### config.mk
export PLATFORM = asap7
export DESIGN_NAME = spi_sevenseg_mux
export DESIGN_NICKNAME = d
export VERILOG_FILES = /design/src/rtl/sevenseg_pkg.sv /design/src/rtl/spi_frame_rx.sv /design/src/rtl/spi_sevenseg_mux.sv
export SDC_FILE = /design/constraint.sdc
export NUM_CORES = 1
export LEC_CHECK = 0
export BUFFER_PORTS_ARGS = -buffer_cell BUFx4_ASAP7_75t_R
export CORE_ASPECT_RATIO = 1.2
export CORE_MARGIN = 2
export CORE_UTILIZATION = 55
export CORNER = BC
export CTS_BUF_LIST = BUFx8_ASAP7_75t_R BUFx16f_ASAP7_75t_R
export DETAILED_ROUTE_END_ITERATION = 10
export PLACE_DENSITY = 0.86
export SLEW_MARGIN = 20
export SYNTH_ARGS = -nofsm -noshare
export SYNTH_HDL_FRONTEND = slang
export SYNTH_HIERARCHICAL = 1
export SYNTH_MINIMUM_KEEP_SIZE = 0
export SYNTH_SLANG_ARGS = --single-unit
### constraint.sdc
# times in ps, capacitances in fF
create_clock -name clk -period 210 [get_ports clk]
set_input_delay 31.5 -clock clk [delete_from_list [all_inputs] [get_ports clk]]
set_output_delay 31.5 -clock clk [all_outputs]
set_load 1 [all_outputs]
### src/rtl/sevenseg_pkg.sv
// Shared definitions for the SPI seven-segment mux: command codes, frame layout,
// digit register type and the hex-to-segment map.
package sevenseg_pkg;

  localparam int FRAME_W = 8;

  localparam logic [1:0] CMD_NOP = 2'b00;
  localparam logic [1:0] CMD_DP  = 2'b01;
  localparam logic [1:0] CMD_WR  = 2'b10;
  localparam logic [1:0] CMD_CLR = 2'b11;

  localparam int FR_CMD_MSB = 7;
  localparam int FR_CMD_LSB = 6;
  localparam int FR_IDX_MSB = 5;
  localparam int FR_IDX_LSB = 4;
  localparam int FR_NIB_MSB = 3;
  localparam int FR_NIB_LSB = 0;

  typedef struct packed {
    logic       blank;
    logic       dp;
    logic [3:0] nib;
  } digit_t;

  localparam digit_t DIGIT_RST = '{blank: 1'b1, dp: 1'b0, nib: 4'h0};

  // Segment a is bit 0, g is bit 6.
  function automatic logic [6:0] hex7seg(input logic [3:0] n);
    case (n)
      4'h0:    hex7seg = 7'b0111111;
      4'h1:    hex7seg = 7'b0000110;
      4'h2:    hex7seg = 7'b1011011;
      4'h3:    hex7seg = 7'b1001111;
      4'h4:    hex7seg = 7'b1100110;
      4'h5:    hex7seg = 7'b1101101;
      4'h6:    hex7seg = 7'b1111101;
      4'h7:    hex7seg = 7'b0000111;
      4'h8:    hex7seg = 7'b1111111;
      4'h9:    hex7seg = 7'b1101111;
      4'hA:    hex7seg = 7'b1110111;
      4'hB:    hex7seg = 7'b1111100;
      4'hC:    hex7seg = 7'b0111001;
      4'hD:    hex7seg = 7'b1011110;
      4'hE:    hex7seg = 7'b1111001;
      default: hex7seg = 7'b1110001;
    endcase
  endfunction

endpackage

### src/rtl/spi_frame_rx.sv
// Oversampled SPI mode-0 receiver producing 8-bit frames and abort pulses.
// Latency: frame_valid 3 clk after the 8th sclk rise at the pins.
// Backpressure: none; frames are presented for one cycle and must be taken.
module spi_frame_rx
  import sevenseg_pkg::*;
(
  input  logic               clk,
  input  logic               rst_n,
  input  logic               spi_sclk,
  input  logic               spi_mosi,
  input  logic               spi_ss_n,
  output logic               frame_valid,
  output logic [FRAME_W-1:0] frame,
  output logic               abort
);

  logic sclk_s1, sclk_s2, sclk_s3;
  logic mosi_s1, mosi_s2;
  logic ss_s1, ss_s2, ss_s3;
  logic [FRAME_W-1:0] sr;
  logic [2:0]         cnt;

  // ss_n syncs reset high so leaving reset never looks like a deselect edge.
  always_ff @(posedge clk or negedge rst_n) begin
    if (!rst_n) begin
      sclk_s1     <= 1'b0;
      sclk_s2     <= 1'b0;
      sclk_s3     <= 1'b0;
      mosi_s1     <= 1'b0;
      mosi_s2     <= 1'b0;
      ss_s1       <= 1'b1;
      ss_s2       <= 1'b1;
      ss_s3       <= 1'b1;
      sr          <= '0;
      cnt         <= '0;
      frame_valid <= 1'b0;
      frame       <= '0;
      abort       <= 1'b0;
    end else begin
      sclk_s1     <= spi_sclk;
      sclk_s2     <= sclk_s1;
      sclk_s3     <= sclk_s2;
      mosi_s1     <= spi_mosi;
      mosi_s2     <= mosi_s1;
      ss_s1       <= spi_ss_n;
      ss_s2       <= ss_s1;
      ss_s3       <= ss_s2;
      frame_valid <= 1'b0;
      abort       <= 1'b0;
      if (ss_s2) begin
        cnt <= '0;
        if (!ss_s3 && (cnt != 3'd0)) abort <= 1'b1;
      end else if (sclk_s2 && !sclk_s3) begin
        sr  <= {sr[FRAME_W-2:0], mosi_s2};
        cnt <= cnt + 3'd1;
        if (cnt == 3'd7) begin
          frame_valid <= 1'b1;
          frame       <= {sr[FRAME_W-2:0], mosi_s2};
        end
      end
    end
  end

endmodule

### src/rtl/spi_sevenseg_mux.sv
// SPI-addressed digit registers driving a time-multiplexed seven-segment display.
// Latency: register write 1 clk after frame_valid; seg follows 1 clk after that.
// Backpressure: none; every received frame is accepted or flagged as an error.
module spi_sevenseg_mux
  import sevenseg_pkg::*;
#(
  parameter int NUM_DIGITS  = 4,
  parameter int REFRESH_DIV = 1000,
  parameter int ACTIVE_LOW  = 0
) (
  input  logic                  clk,
  input  logic                  rst_n,
  input  logic                  spi_sclk,
  input  logic                  spi_mosi,
  input  logic                  spi_ss_n,
  output logic [7:0]            seg,
  output logic [NUM_DIGITS-1:0] dig_en,
  output logic                  frame_done,
  output logic                  frame_err
);

  localparam int   IW  = (NUM_DIGITS > 1) ? $clog2(NUM_DIGITS) : 1;
  localparam int   PW  = $clog2(REFRESH_DIV);
  localparam logic INV = (ACTIVE_LOW != 0);

  logic               frame_valid;
  logic               abort;
  logic [FRAME_W-1:0] frame;

  spi_frame_rx u_rx (
    .clk         (clk),
    .rst_n       (rst_n),
    .spi_sclk    (spi_sclk),
    .spi_mosi    (spi_mosi),
    .spi_ss_n    (spi_ss_n),
    .frame_valid (frame_valid),
    .frame       (frame),
    .abort       (abort)
  );

  logic [1:0] cmd;
  logic [1:0] idx;
  logic [3:0] nib;
  logic       is_wr;
  logic       idx_ok;

  assign cmd    = frame[FR_CMD_MSB:FR_CMD_LSB];
  assign idx    = frame[FR_IDX_MSB:FR_IDX_LSB];
  assign nib    = frame[FR_NIB_MSB:FR_NIB_LSB];
  assign is_wr  = (cmd == CMD_WR) || (cmd == CMD_DP);
  assign idx_ok = ({1'b0, idx} < 3'(NUM_DIGITS));

  digit_t dig_q [NUM_DIGITS];

  always_ff @(posedge clk or negedge rst_n) begin
    if (!rst_n) begin
      for (int i = 0; i < NUM_DIGITS; i++) dig_q[i] <= DIGIT_RST;
      frame_done <= 1'b0;
      frame_err  <= 1'b0;
    end else begin
      frame_done <= frame_valid && (!is_wr || idx_ok);
      frame_err  <= abort || (frame_valid && is_wr && !idx_ok);
      if (frame_valid) begin
        for (int i = 0; i < NUM_DIGITS; i++) begin
          if (cmd == CMD_CLR)
            dig_q[i] <= DIGIT_RST;
          else if (is_wr && (idx == 2'(i)))
            dig_q[i] <= '{blank: 1'b0, dp: (cmd == CMD_DP), nib: nib};
        end
      end
    end
  end

  logic [PW-1:0] presc;
  logic [IW-1:0] scan_q;

  always_ff @(posedge clk or negedge rst_n) begin
    if (!rst_n) begin
      presc  <= '0;
      scan_q <= '0;
    end else if (presc == PW'(REFRESH_DIV - 1)) begin
      presc <= '0;
      if (scan_q == IW'(NUM_DIGITS - 1)) scan_q <= '0;
      else                               scan_q <= scan_q + 1'b1;
    end else begin
      presc <= presc + 1'b1;
    end
  end

  digit_t                cur;
  logic [NUM_DIGITS-1:0] en_raw;
  logic [7:0]            seg_raw;

  // Outputs are built from the already-updated digit and scan registers.
  always_comb begin
    cur    = dig_q[0];
    en_raw = '0;
    for (int i = 0; i < NUM_DIGITS; i++) begin
      if (scan_q == IW'(i)) begin
        cur       = dig_q[i];
        en_raw[i] = 1'b1;
      end
    end
    seg_raw = {cur.dp, cur.blank ? 7'h00 : hex7seg(cur.nib)};
  end

  always_ff @(posedge clk or negedge rst_n) begin
    if (!rst_n) begin
      seg    <= {8{INV}};
      dig_en <= {NUM_DIGITS{INV}};
    end else begin
      seg    <= seg_raw ^ {8{INV}};
      dig_en <= en_raw ^ {NUM_DIGITS{INV}};
    end
  end

endmodule

Word-level counts from Yosys, hierarchy flattened
Memories as Yosys holds them, arrays and structs flattened.
Cells that the tools add are included.
{"block": "totals", "mem_count": 1, "output_inout_bits": 14, "in_bits": 5, "elab_cells": 95, "rom_bits": 112, "ff_bits": 78}
{"name": "(no name shown)", "words": 16, "width": 7, "read_ports": 1, "rd_ports_with_merged_regs": 0, "write_ports": 0, "line": "sevenseg_pkg.sv:29", "text": "case (n)"}
{"block": "classes", "muxes": 25, "bitwise_logic": 1, "addsub": 3, "reduce_logical": 23, "eq_ne": 11}
{"op": "6-bit two-way mux", "count": 11}
{"op": "2-bit == test (second input constant)", "count": 6}
{"op": "10-bit by 1-bit adder with 10-bit output (second input constant)", "count": 1}
{"op": "10-bit == test (second input constant)", "count": 1}
{"op": "10-bit two-way mux", "count": 1}
{"op": "2-bit AND reduction", "count": 5}
{"op": "2-bit nonzero test", "count": 5}
{"op": "1-bit two-way mux", "count": 9}
{"op": "7-bit two-way mux", "count": 1}
{"op": "2-bit by 1-bit == test with 1-bit output (second input constant)", "count": 3}
{"op": "1-bit logical AND", "count": 6}
{"op": "3-bit two-way mux", "count": 2}
{"op": "2-bit zero test", "count": 2}
{"op": "3-bit by 1-bit adder with 3-bit output (second input constant)", "count": 1}
{"op": "3-bit == test (second input constant)", "count": 1}
{"op": "3-bit AND reduction", "count": 1}
{"op": "3-bit nonzero test", "count": 1}
{"op": "2-bit by 1-bit adder with 2-bit output (second input constant)", "count": 1}
{"op": "1-bit zero test", "count": 2}
{"op": "2-bit two-way mux", "count": 1}
{"op": "1-bit logical OR", "count": 1}
{"op": "1-bit NOT", "count": 1}

Longest topological paths before layout
Gate-level depths: netlist of the first run.
An unclocked memory read counts as a cell.
{"block": "logic_depth", "depth_word": 6, "ltp_mapped": 7, "ltp_nobuf": 6}

Hierarchy
Netlist of the first run, hierarchy kept.
{"mod": "spi_sevenseg_mux", "n_inst": 1, "area_per_inst_um2": 38.462, "seq_area_each_um2": 18.954, "cells_each": 261}
{"mod": "spi_frame_rx", "n_inst": 1, "area_per_inst_um2": 16.344, "seq_area_each_um2": 10.614, "cells_each": 92}

Worst setup path after synthesis of the first run
OpenSTA, ideal clock, no wires.
{"block": "synth_path", "path_type": "reg-to-reg", "from": "register presc[0]", "to": "register presc[9]", "arrival_ps": 189.4, "path_buffers": 0, "period_less_slack_ps": 204.0, "setup_ps": 14.6, "path_stages_with_launch": 6, "slack_ps": 6.0, "required_time_ps": 195.4, "cell_sequence": "DFFASRHQNx1 OR4x1 OR4x1 OR3x1 XOR2x2 AND2x4"}
{"block": "synth_via", "elab_chain_len": 2, "elab_cells_between_ends": 3, "classes_between": "add/sub: 1; eq/ne: 1; mux: 1"}
{"item": "start, declared", "line": "spi_sevenseg_mux.sv:74", "text": "logic [PW-1:0] presc;"}
{"item": "start signal, assigned", "line": "spi_sevenseg_mux.sv:86", "text": "presc <= presc + 1'b1;"}
{"item": "10-bit by 1-bit adder with 10-bit output or 10-bit == test (tied branches)", "line": "spi_sevenseg_mux.sv:86, spi_sevenseg_mux.sv:81"}
{"item": "10-bit two-way mux (*)", "line": "spi_sevenseg_mux.sv:81", "text": "end else if (presc == PW'(REFRESH_DIV - 1)) begin"}
Every way passes the cells marked *; elsewhere a longest branch is shown, timed or not.
A chain may end at the register's enable or synchronous reset.

Final worst setup path of the first run
{"block": "layout_path", "from": "register scan_q[0]", "to": "register seg[3]"}
{"block": "layout_via", "elab_chain_len": 6, "elab_cells_between_ends": 8, "classes_between": "eq/ne: 3; mux: 4; memory: 1"}
{"item": "start, declared", "line": "spi_sevenseg_mux.sv:75", "text": "logic [IW-1:0] scan_q;"}
{"item": "start signal, assigned", "line": "spi_sevenseg_mux.sv:84", "text": "else scan_q <= scan_q + 1'b1;"}
{"item": "2-bit by 1-bit == test with 1-bit output", "line": "spi_sevenseg_mux.sv:99", "text": "if (scan_q == IW'(i)) begin"}
{"item": "6-bit two-way mux (2 in a row)", "line": "spi_sevenseg_mux.sv:99"}
{"item": "6-bit two-way mux (*)", "line": "spi_sevenseg_mux.sv:99"}
{"item": "memory read 16 x 7 bit"}
{"item": "7-bit two-way mux (*)", "line": "spi_sevenseg_mux.sv:104", "text": "seg_raw = {cur.dp, cur.blank ? 7'h00 : hex7seg(cur.nib)};"}
{"item": "net seg_raw[3]", "line": "spi_sevenseg_mux.sv:92", "text": "logic [7:0] seg_raw;"}
{"item": "end signal, assigned", "line": "spi_sevenseg_mux.sv:109", "text": "seg <= {8{INV}};"}
{"item": "end signal, assigned", "line": "spi_sevenseg_mux.sv:112", "text": "seg <= seg_raw ^ {8{INV}};"}
{"item": "end, declared", "line": "spi_sevenseg_mux.sv:16", "text": "output logic [7:0] seg,"}
The timed path passes the listed nets; every way through them passes the cells marked *.

==> impl_metrics.csv, run 1 <==
group,metric,value,unit
status,status,"finished clean",
worst_setup_path,cpMostUsedCell,"AND2x2",
floorplanning,die_w,13.11,microns
clock_network,clock-sinks,78,
worst_setup_path,cp.arrival,231,ps
global_route,grt_max_degree,58,
finish,ff_latch_area,29.57,sq um
worst_setup_path,critPathMaxStageDelay,51,ps
power_and_ir_drop,ir_worst_vdd,5.561,mV
worst_setup_path,critPathLaunch,"scan_q[0]",
yosys,ys_warn_count,33,
route,dr.first_iter.drc_count,52,
timing,max_freq,4880,MHz
power_and_ir_drop,pwr-share-seq,45.7,%
floorplanning,core,94.96,sq um
floorplanning,rows,39,
finish,postLayoutCoreUtil,68.05,%
route,vias_per_cell,6.099,
clock_network,cts_made_buffers,9,
flow_run,cap_violations,0,
yosys,ys_async_sr_fraction,100.0,%
clock_network,cts-resized-gates,0,
timing,slew_headroom,62.52,%
power_and_ir_drop,p_clk_share,48.8,%
global_route,grt_pass1_wl,1407,microns
timing,fin_crit,204.9,ps
finish,fillers,462,
power_and_ir_drop,power_density,13600,nW/um^2
route,drc_errors,0,
power_and_ir_drop,switching_share,30.59,%
yosys,syn_area,54.81,sq um
finish,multi_input_area,21.67,sq um
worst_setup_path,crit_slowest_cell,"DFFASRHQNx1",
yosys,synthTopCellsByArea,"DFFASRHQNx1 54%, NAND2x1 5.3%, AND2x2 5.1%",
route,dr.pass1.iters,3,
placement,dp_hpwl,603.2,microns
yosys,synth_ff_type,"DFFASRHQNx1",
yosys,synth_top_area_cell,"DFFASRHQNx1",
finish,final_net_count,465,
yosys,synth_top_area_share,53.95,%
yosys,ys_ff_latch,78,
global_route,grt_util_all_layers,5.295,%
global_route,grt_pass1_vias,3111,
timing,worst_clock_skew,3.098,ps
clock_network,postCtsSetupRepairBufs,0,
timing,setup_viol,0,
clock_network,cts.path.max_buffers,2,
floorplanning,die_h,14.93,microns
clock_network,hold_buffers,3,
finish,final_cell_mix,"78 x DFFASRHQNx1, 78 x TIEHIx1, 50 x INVx1",
route,vias,3312,
power_and_ir_drop,power.total,0.8790,mW
clock_network,root_buffer,"BUFx8",
hold_path,hold_path_startpoint,"spi_sclk",
worst_setup_path,crit_required,236,ps
yosys,ys_seq_area_share,53.95,%
timing,rsz0062_at_grt,"no",
floorplanning,die-area,195.8,sq um
clock_network,cts_tree,"built",
hold_path,hp-class,"primary input to register",
timing,worstMarginPinSlew,119.9,ps
worst_setup_path,endpoint_kind,"register",
floorplanning,initial_core_util,57.71,%
route,antenna_left,0,
clock_network,clock_latency,41,ps
route,avgRoutedWirePerCell,1.486,microns
power_and_ir_drop,p_switching,0.2689,mW
power_and_ir_drop,p_leak,33.35,nW
timing,slew_violations,0,
placement,place_congestion,0.5489,
worst_setup_path,timing.rr.start,"scan_q[0]",
power_and_ir_drop,intPower,0.6100,mW
placement,io_buffers,18,
power_and_ir_drop,combPwrFrac,5.4,%
yosys,synth_cells,353,
yosys,avgSynthCellArea,0.1553,sq um
timing,timing.final.ws_setup,5.098,ps
finish,antenna_cells,0,
yosys,yosysUniqueCellTypes,36,
worst_setup_path,cp_cell_sequence,"BUFx6f > AND2x2 > AO211x2 > AND2x2 > OR4x1 > AND5x1",
clock_network,clkTransAtPathRegs,13,ps
finish,layout-drive-gt1-share,27.10,%
timing,tns,0,ps
finish,syn_to_final_growth,17.90,%
global_route,gr-total-overflow,0,
worst_setup_path,crit_path_max_fanout,17,
timing,period_share,97.57,%
floorplanning,io_pins,19,
placement,dp_slack,9.949,ps
clock_network,cts_htree_levels,3,
worst_setup_path,path_class,"register to register",
route,wl,807,microns
worst_setup_path,start_kind,"register",
timing,finalHoldViolCount,0,
## kinds of logic (layout without fill, tap and decap cells)
family          count (synthesis)  count (layout)  share of synthesized area (%)
other cells                     2              78                         0.1596
fa+ha+maj                       5               5                          1.197
buf+inv                        63              99                          6.358
simple gates                  129             129                          21.71
xor+xnor                        6               6                          1.756
flops                          78              78                          53.95
compound gates                 70              70                          14.87
## synthesized netlist by cell type (all sizes together) (2+ instances only)
cell        n
AND2       33
AND5        2
OR2         3
XNOR2       3
NOR2       17
AOI21       7
MAJ         5
AO21       29
INV        53
DFFASRHQN  78
OR3         9
TIEHI       2
XOR2        3
AO211       6
AND3       18
BUF        10
AOI211      3
OA211      10
OA21       11
OR4        10
NAND2      34
AND4        2
## final cells by class
class / instances / share of cell area [%]
flip-flops and latches: 78 / 45.76
well taps: 78 / 3.520
multi-input cells: 210 / 33.53
tie cells: 78 / 5.280
clock buffers: 9 / 2.437
inverters: 53 / 3.700
repair buffers: 30 / 4.580
clock inverters: 7 / 1.196
## worst max-delay path: cells and delay by family, from the launching register on
kind,cells,cell delay (ps)
and+or+nand+nor,4,93
DFF,1,51
buffers and inverters,1,22
AOI/OAI and AO/OA,1,22
## state kept, by name, indices dropped and copies added, names as in the netlist, 2 cells and up
register and flops:
dig_q 24, u_rx/sr 7, scan_q 2, u_rx/frame 8, dig_en 4, presc 10, u_rx/cnt 3, seg 8
## per-layer routing
| layer | track usage, % | vias up | routed length (microns) |
|---|---|---|---|
| M1 | - | 1290 | - |
| M7 | 0 | - | 0 |
| M5 | 1.543 | 0 | 15 |
| M6 | 0 | 0 | 0 |
| M2 | 10.80 | 1883 | 287 |
| M3 | 11.44 | 120 | 451 |
| M4 | 1.938 | 19 | 53 |
## stage by stage
| stage | hold WS [ps] | instances | cell area [sq um] |
|---|---|---|---|
| floorplan | 5.708 | 429 | 58.13 |
| finish | 5.213 | 543 | 64.62 |
| global route | 3.060 | 543 | 64.62 |
| detailed placement | 31.26 | 524 | 62.05 |
| global placement | 31.03 | 524 | 62.05 |
| CTS | 4.429 | 543 | 64.62 |
## final timing paths
check                      slack (ps)  cells after the start      endpoint
min in group asynchronous           6                      1        seg[4]
hold reg to reg                    30                      1     frame_err
max in group asynchronous         137                      2      dig_q[4]
setup / recovery                    5                      6        seg[3]
hold / removal                      5                      2  u_rx/sclk_s1
setup reg to reg                    5                      6        seg[3]
## power by group through the flow
stage          sequential [mW]  combinational [mW]  clock, mW
2_1_floorplan            0.409              0.0300          0
3_3_place_gp             0.410              0.0455          0
3_5_place_dp             0.411              0.0462          0
6_report                 0.402              0.0479      0.429
5_1_grt                  0.403              0.0518      0.451
4_1_cts                  0.403              0.0474      0.434
Power figures use the tool's default switching activity.
==> inputs of run 2 (changes only) <==
--- a/config.mk
+++ b/config.mk
@@ -12,7 +12,7 @@
 export CORNER = BC
 export CTS_BUF_LIST = BUFx8_ASAP7_75t_R BUFx16f_ASAP7_75t_R
 export DETAILED_ROUTE_END_ITERATION = 10
-export PLACE_DENSITY = 0.86
+export PLACE_DENSITY = 0.88
 export SLEW_MARGIN = 20
 export SYNTH_ARGS = -nofsm -noshare
 export SYNTH_HDL_FRONTEND = slang
==> impl_metrics.csv, run 2 (synthesis results as in run 1) <==
group,metric,value,unit
status,status,"finished with violations",
status,failed_checks,"negative hold slack",
finish,final_cell_mix,"78 x DFFASRHQNx1, 78 x TIEHIx1, 53 x INVx1",
global_route,grt_max_degree,51,
global_route,m2_usage,10.65,%
finish,layout-drive-gt1-share,26.29,%
global_route,m3_usage,11.69,%
power_and_ir_drop,combPwrFrac,5.6,%
power_and_ir_drop,p_clk_share,47.1,%
timing,holdWs,-4.162,ps
clock_network,cts_htree_levels,3,
worst_setup_path,endpoint_kind,"register",
power_and_ir_drop,switching_share,29.13,%
power_and_ir_drop,p_switching,0.2478,mW
floorplanning,core,94.96,sq um
global_route,gr-total-overflow,0,
worst_setup_path,path_class,"register to register",
finish,reg_top3,"dig_q (24), presc (10)",
worst_setup_path,cpMostUsedCell,"OA211x2",
global_route,grt_pass1_vias,3109,
power_and_ir_drop,p_leak,33.14,nW
placement,place_congestion,0.5730,
clock_network,cts_made_buffers,9,
timing,worst_clock_skew,2.718,ps
finish,final_net_count,464,
global_route,grt_util_all_layers,5.303,%
global_route,grt_busiest_layer,"M3",
timing,fin_crit,203.7,ps
timing,max_freq,4908,MHz
placement,placed_cell_area,61.97,sq um
placement,dp_hpwl,623.3,microns
floorplanning,die_w,13.11,microns
worst_setup_path,timing.rr.start,"scan_q[1]",
power_and_ir_drop,pwr-share-seq,47.3,%
power_and_ir_drop,intPower,0.6027,mW
worst_setup_path,cp.arrival,239,ps
placement,io_buffers,18,
timing,finalHoldViolCount,1,
worst_setup_path,crit_required,246,ps
floorplanning,initial_core_util,57.71,%
worst_setup_path,crit_slowest_cell,"DFFASRHQNx1",
worst_setup_path,critPathLaunch,"scan_q[1]",
finish,antenna_cells,0,
timing,slew_headroom,60.11,%
floorplanning,die-area,195.8,sq um
timing,rsz0062_at_grt,"no",
floorplanning,rows,39,
timing,worstMarginPinSlew,127.6,ps
worst_setup_path,start_kind,"register",
power_and_ir_drop,power_density,13240,nW/um^2
route,antenna_left,0,
finish,syn_to_final_growth,17.19,%
worst_setup_path,cp_cell_sequence,"INVx2 > OA211x2 > OR2x2 > OR4x1 > OA211x2",
clock_network,root_buffer,"BUFx8",
clock_network,cts.path.max_buffers,2,
power_and_ir_drop,ir_worst_vdd,5.010,mV
clock_network,clock_latency,41,ps
flow_run,cap_violations,0,
finish,max_flop_register,"dig_q",
timing,tns,0,ps
finish,final_area,64.22,sq um
timing,slew_violations,0,
global_route,grt_pass1_wl,1398,microns
floorplanning,die_h,14.93,microns
worst_setup_path,critPathMaxStageDelay,60,ps
route,wl,820,microns
worst_setup_path,crit_buf_inv,1,
route,vias,3308,
route,dr.first_iter.drc_count,57,
timing,setup_viol,0,
route,avgRoutedWirePerCell,1.513,microns
worst_setup_path,path_delay_family,"compound AO/OA/AOI/OAI gates",
global_route,use_m4,1.820,%
floorplanning,io_pins,19,
finish,largest_reg_flops,24,
route,drc_errors,0,
route,dr.pass1.iters,4,
clock_network,clkTransAtPathRegs,12,ps
hold_path,hp-class,"primary input to asynchronous set/reset pin",
clock_network,cts_tree,"built",
clock_network,clock-sinks,78,
timing,period_share,97.02,%
worst_setup_path,crit_path_max_fanout,10,
route,vias_per_cell,6.103,
## run 2: changes by cell type in the layout (fill, tap and decap cells not counted)
cell,change
BUFx3,-1
AND2x4,+1
INVx1,+3
INVx5,-1
AND2x2,-1
CKINVDCx5p33,-1
INVx3,-1
## run 2: through the flow
stage          util (%)  power, mW  setup slack [ps]  instances
2_1_floorplan         -     0.4385             5.996        429
3_3_place_gp      65.25     0.4561             10.79        523
3_5_place_dp      65.25     0.4569             7.903        523
4_1_cts           67.57     0.8550             5.142        542
5_1_grt           67.63     0.8762            0.2025        542
6_report          67.63     0.8506             6.257        542
## run 2: worst paths after layout
path | end | depth (start not counted) | slack, ps
worst max-delay path | seg[5] | 5 | 6
worst min-delay path | seg[6] | 1 | -4
worst max register to register | seg[5] | 5 | 6
worst min register to register | frame_err | 1 | 32
max in group asynchronous | frame_err | 2 | 127
min in group clk | u_rx/ss_s1 | 2 | 6
## run 2: layout make-up
class	instances	area (sq um)
tap	78	2.274
inverter	53	2.391
clock inverter	7	0.4082
sequential	78	29.57
multi-input combinational	210	21.72
timing repair buffer	29	2.872
fill	469	30.73
tie	78	3.412
clock buffer	9	1.575
## run 2: power by group through the flow
stage	Combinational [mW]	Sequential, mW	Clock (mW)
4_1_cts	0.0475	0.403	0.405
6_report	0.0480	0.402	0.400
3_3_place_gp	0.0457	0.410	0
3_5_place_dp	0.0461	0.411	0
5_1_grt	0.0513	0.403	0.422
2_1_floorplan	0.0300	0.409	0
## run 2: worst register-to-register path: cells and delay by family, from the launching register on
kind	cells	stage delay (ps)
and+or+nand+nor	2	56
AOI/OAI and AO/OA	2	62
DFF	1	60
buffers and inverters	1	22
## run 2: metal layers
metal,vias up,wire (microns)
M6,0,0
M2,1861,295
M1,1288,-
M4,19,59
M3,140,449
M7,-,0
M5,0,15
## run 2: timing repair
action	CTS	global route
setup buffers	0	0
endpoints found under the setup margin	0	1
hold buffers	3	0
resized for setup	0	1
endpoints found under the hold margin	3	0
==> inputs of run 3 (changes only) <==
--- a/config.mk
+++ b/config.mk
@@ -13,6 +13,7 @@
 export CTS_BUF_LIST = BUFx8_ASAP7_75t_R BUFx16f_ASAP7_75t_R
 export DETAILED_ROUTE_END_ITERATION = 10
 export PLACE_DENSITY = 0.88
+export RECOVER_POWER = 25
 export SLEW_MARGIN = 20
 export SYNTH_ARGS = -nofsm -noshare
 export SYNTH_HDL_FRONTEND = slang
==> impl_metrics.csv, run 3 (synthesis results as in run 1) <==
group,metric,value,unit
route,vias,3308,
timing,fin_crit,203.7,ps
worst_setup_path,crit_required,246,ps
worst_setup_path,path_class,"register to register",
timing,setup_viol,0,
finish,largest_reg_flops,24,
global_route,grt_max_degree,51,
clock_network,cts_made_buffers,9,
hold_path,hold_end,"u_rx/ss_s1",
floorplanning,io_pins,19,
clock_network,cts_htree_levels,3,
worst_setup_path,endpoint_kind,"register",
timing,finalHoldViolCount,0,
floorplanning,core,94.96,sq um
global_route,gr-total-overflow,0,
timing,slew_violations,0,
timing,rsz0062_at_grt,"no",
hold_path,hp-class,"primary input to register",
worst_setup_path,regToRegSetupSlack,6,ps
placement,place_congestion,0.5730,
finish,multi_input_area,21.72,sq um
placement,dp_hpwl,623.3,microns
finish,postLayoutCoreUtil,67.60,%
clock_network,clkTransAtPathRegs,12,ps
finish,final_area,64.20,sq um
route,drc_errors,0,
global_route,grt_pass1_wl,1398,microns
finish,fillers,468,
worst_setup_path,timing.rr.start,"scan_q[1]",
timing,worstMarginPinSlew,192.6,ps
flow_run,cap_violations,0,
worst_setup_path,crit_slowest_cell,"DFFASRHQNx1",
floorplanning,die_w,13.11,microns
finish,final_net_count,464,
route,dr.first_iter.drc_count,57,
worst_setup_path,critPathMaxStageDelay,60,ps
route,wl,820,microns
timing,tns,0,ps
floorplanning,initial_core_util,57.71,%
worst_setup_path,path_delay_family,"compound AO/OA/AOI/OAI gates",
finish,syn_to_final_growth,17.13,%
clock_network,cts_tree,"built",
finish,layout-drive-gt1-share,26.29,%
power_and_ir_drop,ir_worst_vdd,5.011,mV
finish,final_cells,542,
timing,timing.final.ws_setup,6.256,ps
status,status,"finished clean",
finish,reg_top3,"dig_q (24), presc (10)",
placement,dp_slack,7.903,ps
hold_path,hold_path_startpoint,"spi_ss_n",
route,dr.pass1.iters,4,
route,vias_per_cell,6.103,
worst_setup_path,crit_buf_inv,1,
finish,final_cell_mix,"78 x DFFASRHQNx1, 78 x TIEHIx1, 53 x INVx1",
floorplanning,die-area,195.8,sq um
worst_setup_path,reg2reg_to,"seg[5]",
global_route,grt_pass1_vias,3109,
clock_network,cts.path.max_buffers,2,
floorplanning,die_h,14.93,microns
worst_setup_path,cp.arrival,239,ps
finish,max_flop_register,"dig_q",
global_route,grt_util_all_layers,5.303,%
worst_setup_path,cp_cell_sequence,"INVx2 > OA211x2 > OR2x2 > OR4x1 > OA211x2",
timing,max_freq,4908,MHz
worst_setup_path,cpMostUsedCell,"OA211x2",
timing,holdWs,5.778,ps
clock_network,clock_latency,41,ps
clock_network,clock-sinks,78,
timing,period_share,97.02,%
timing,slew_headroom,39.80,%
placement,io_buffers,18,
placement,placed_cell_area,61.97,sq um
floorplanning,rows,39,
finish,ff_latch_area,29.57,sq um
worst_setup_path,crit_path_max_fanout,10,
power_and_ir_drop,power_density,13250,nW/um^2
route,avgRoutedWirePerCell,1.513,microns
timing,worst_clock_skew,2.718,ps
worst_setup_path,reg2regPathDepth,5,
worst_setup_path,start_kind,"register",
hold_path,hold_depth,2,
placement,place_inst,523,
power_and_ir_drop,power.total,0.8505,mW
clock_network,root_buffer,"BUFx8",
finish,antenna_cells,0,
power_and_ir_drop,p_leak,33.11,nW
route,antenna_left,0,
[run 3: layout make-up]
cell class	instances	area share [%]
repair buffers	29	4.429
tie cells	78	5.315
clock buffers	9	2.453
inverters	53	3.725
clock inverters	7	0.6359
well taps	78	3.543
multi-input cells	210	33.84
flip-flops and latches	78	46.06
[run 3: worst max-delay path by stage]
stage | start | end | slack (ps) | cells past startpoint
3_5_place_dp | scan_q[0] | seg[3] | 8 | 6
4_1_cts | scan_q[0] | seg[3] | 5 | 6
6_report | scan_q[1] | seg[5] | 6 | 5
3_3_place_gp | scan_q[0] | seg[3] | 11 | 6
5_1_grt | scan_q[1] | seg[5] | 0.2 | 5
2_1_floorplan | presc[0] | presc[9] | 6 | 5
[run 3: timing repair]
action / in CTS / in global routing
hold buffers: 3 / 0
setup buffers: 0 / 0
setup endpoints to repair: 0 / 1
gates resized for setup: 0 / 1
endpoints found under the hold margin: 3 / 0
[run 3: metal layers]
layer / part of all wire, % / vias up / GRT usage [%] / routed length, microns
M4: 7.2 / 19 / 1.820 / 59
M1: - / 1288 / - / -
M6: 0 / 0 / 0 / 0
M2: 36 / 1861 / 10.65 / 295
M7: 0 / - / 0 / 0
M5: 1.8 / 0 / 1.543 / 15
M3: 55 / 140 / 11.69 / 449
[run 3: where the power goes]
part           total, mW  internal [mW]  switching (mW)
Combinational     0.0478         0.0141          0.0336
Clock              0.400          0.205           0.196
Sequential         0.402          0.384          0.0186
Total              0.850          0.603           0.248
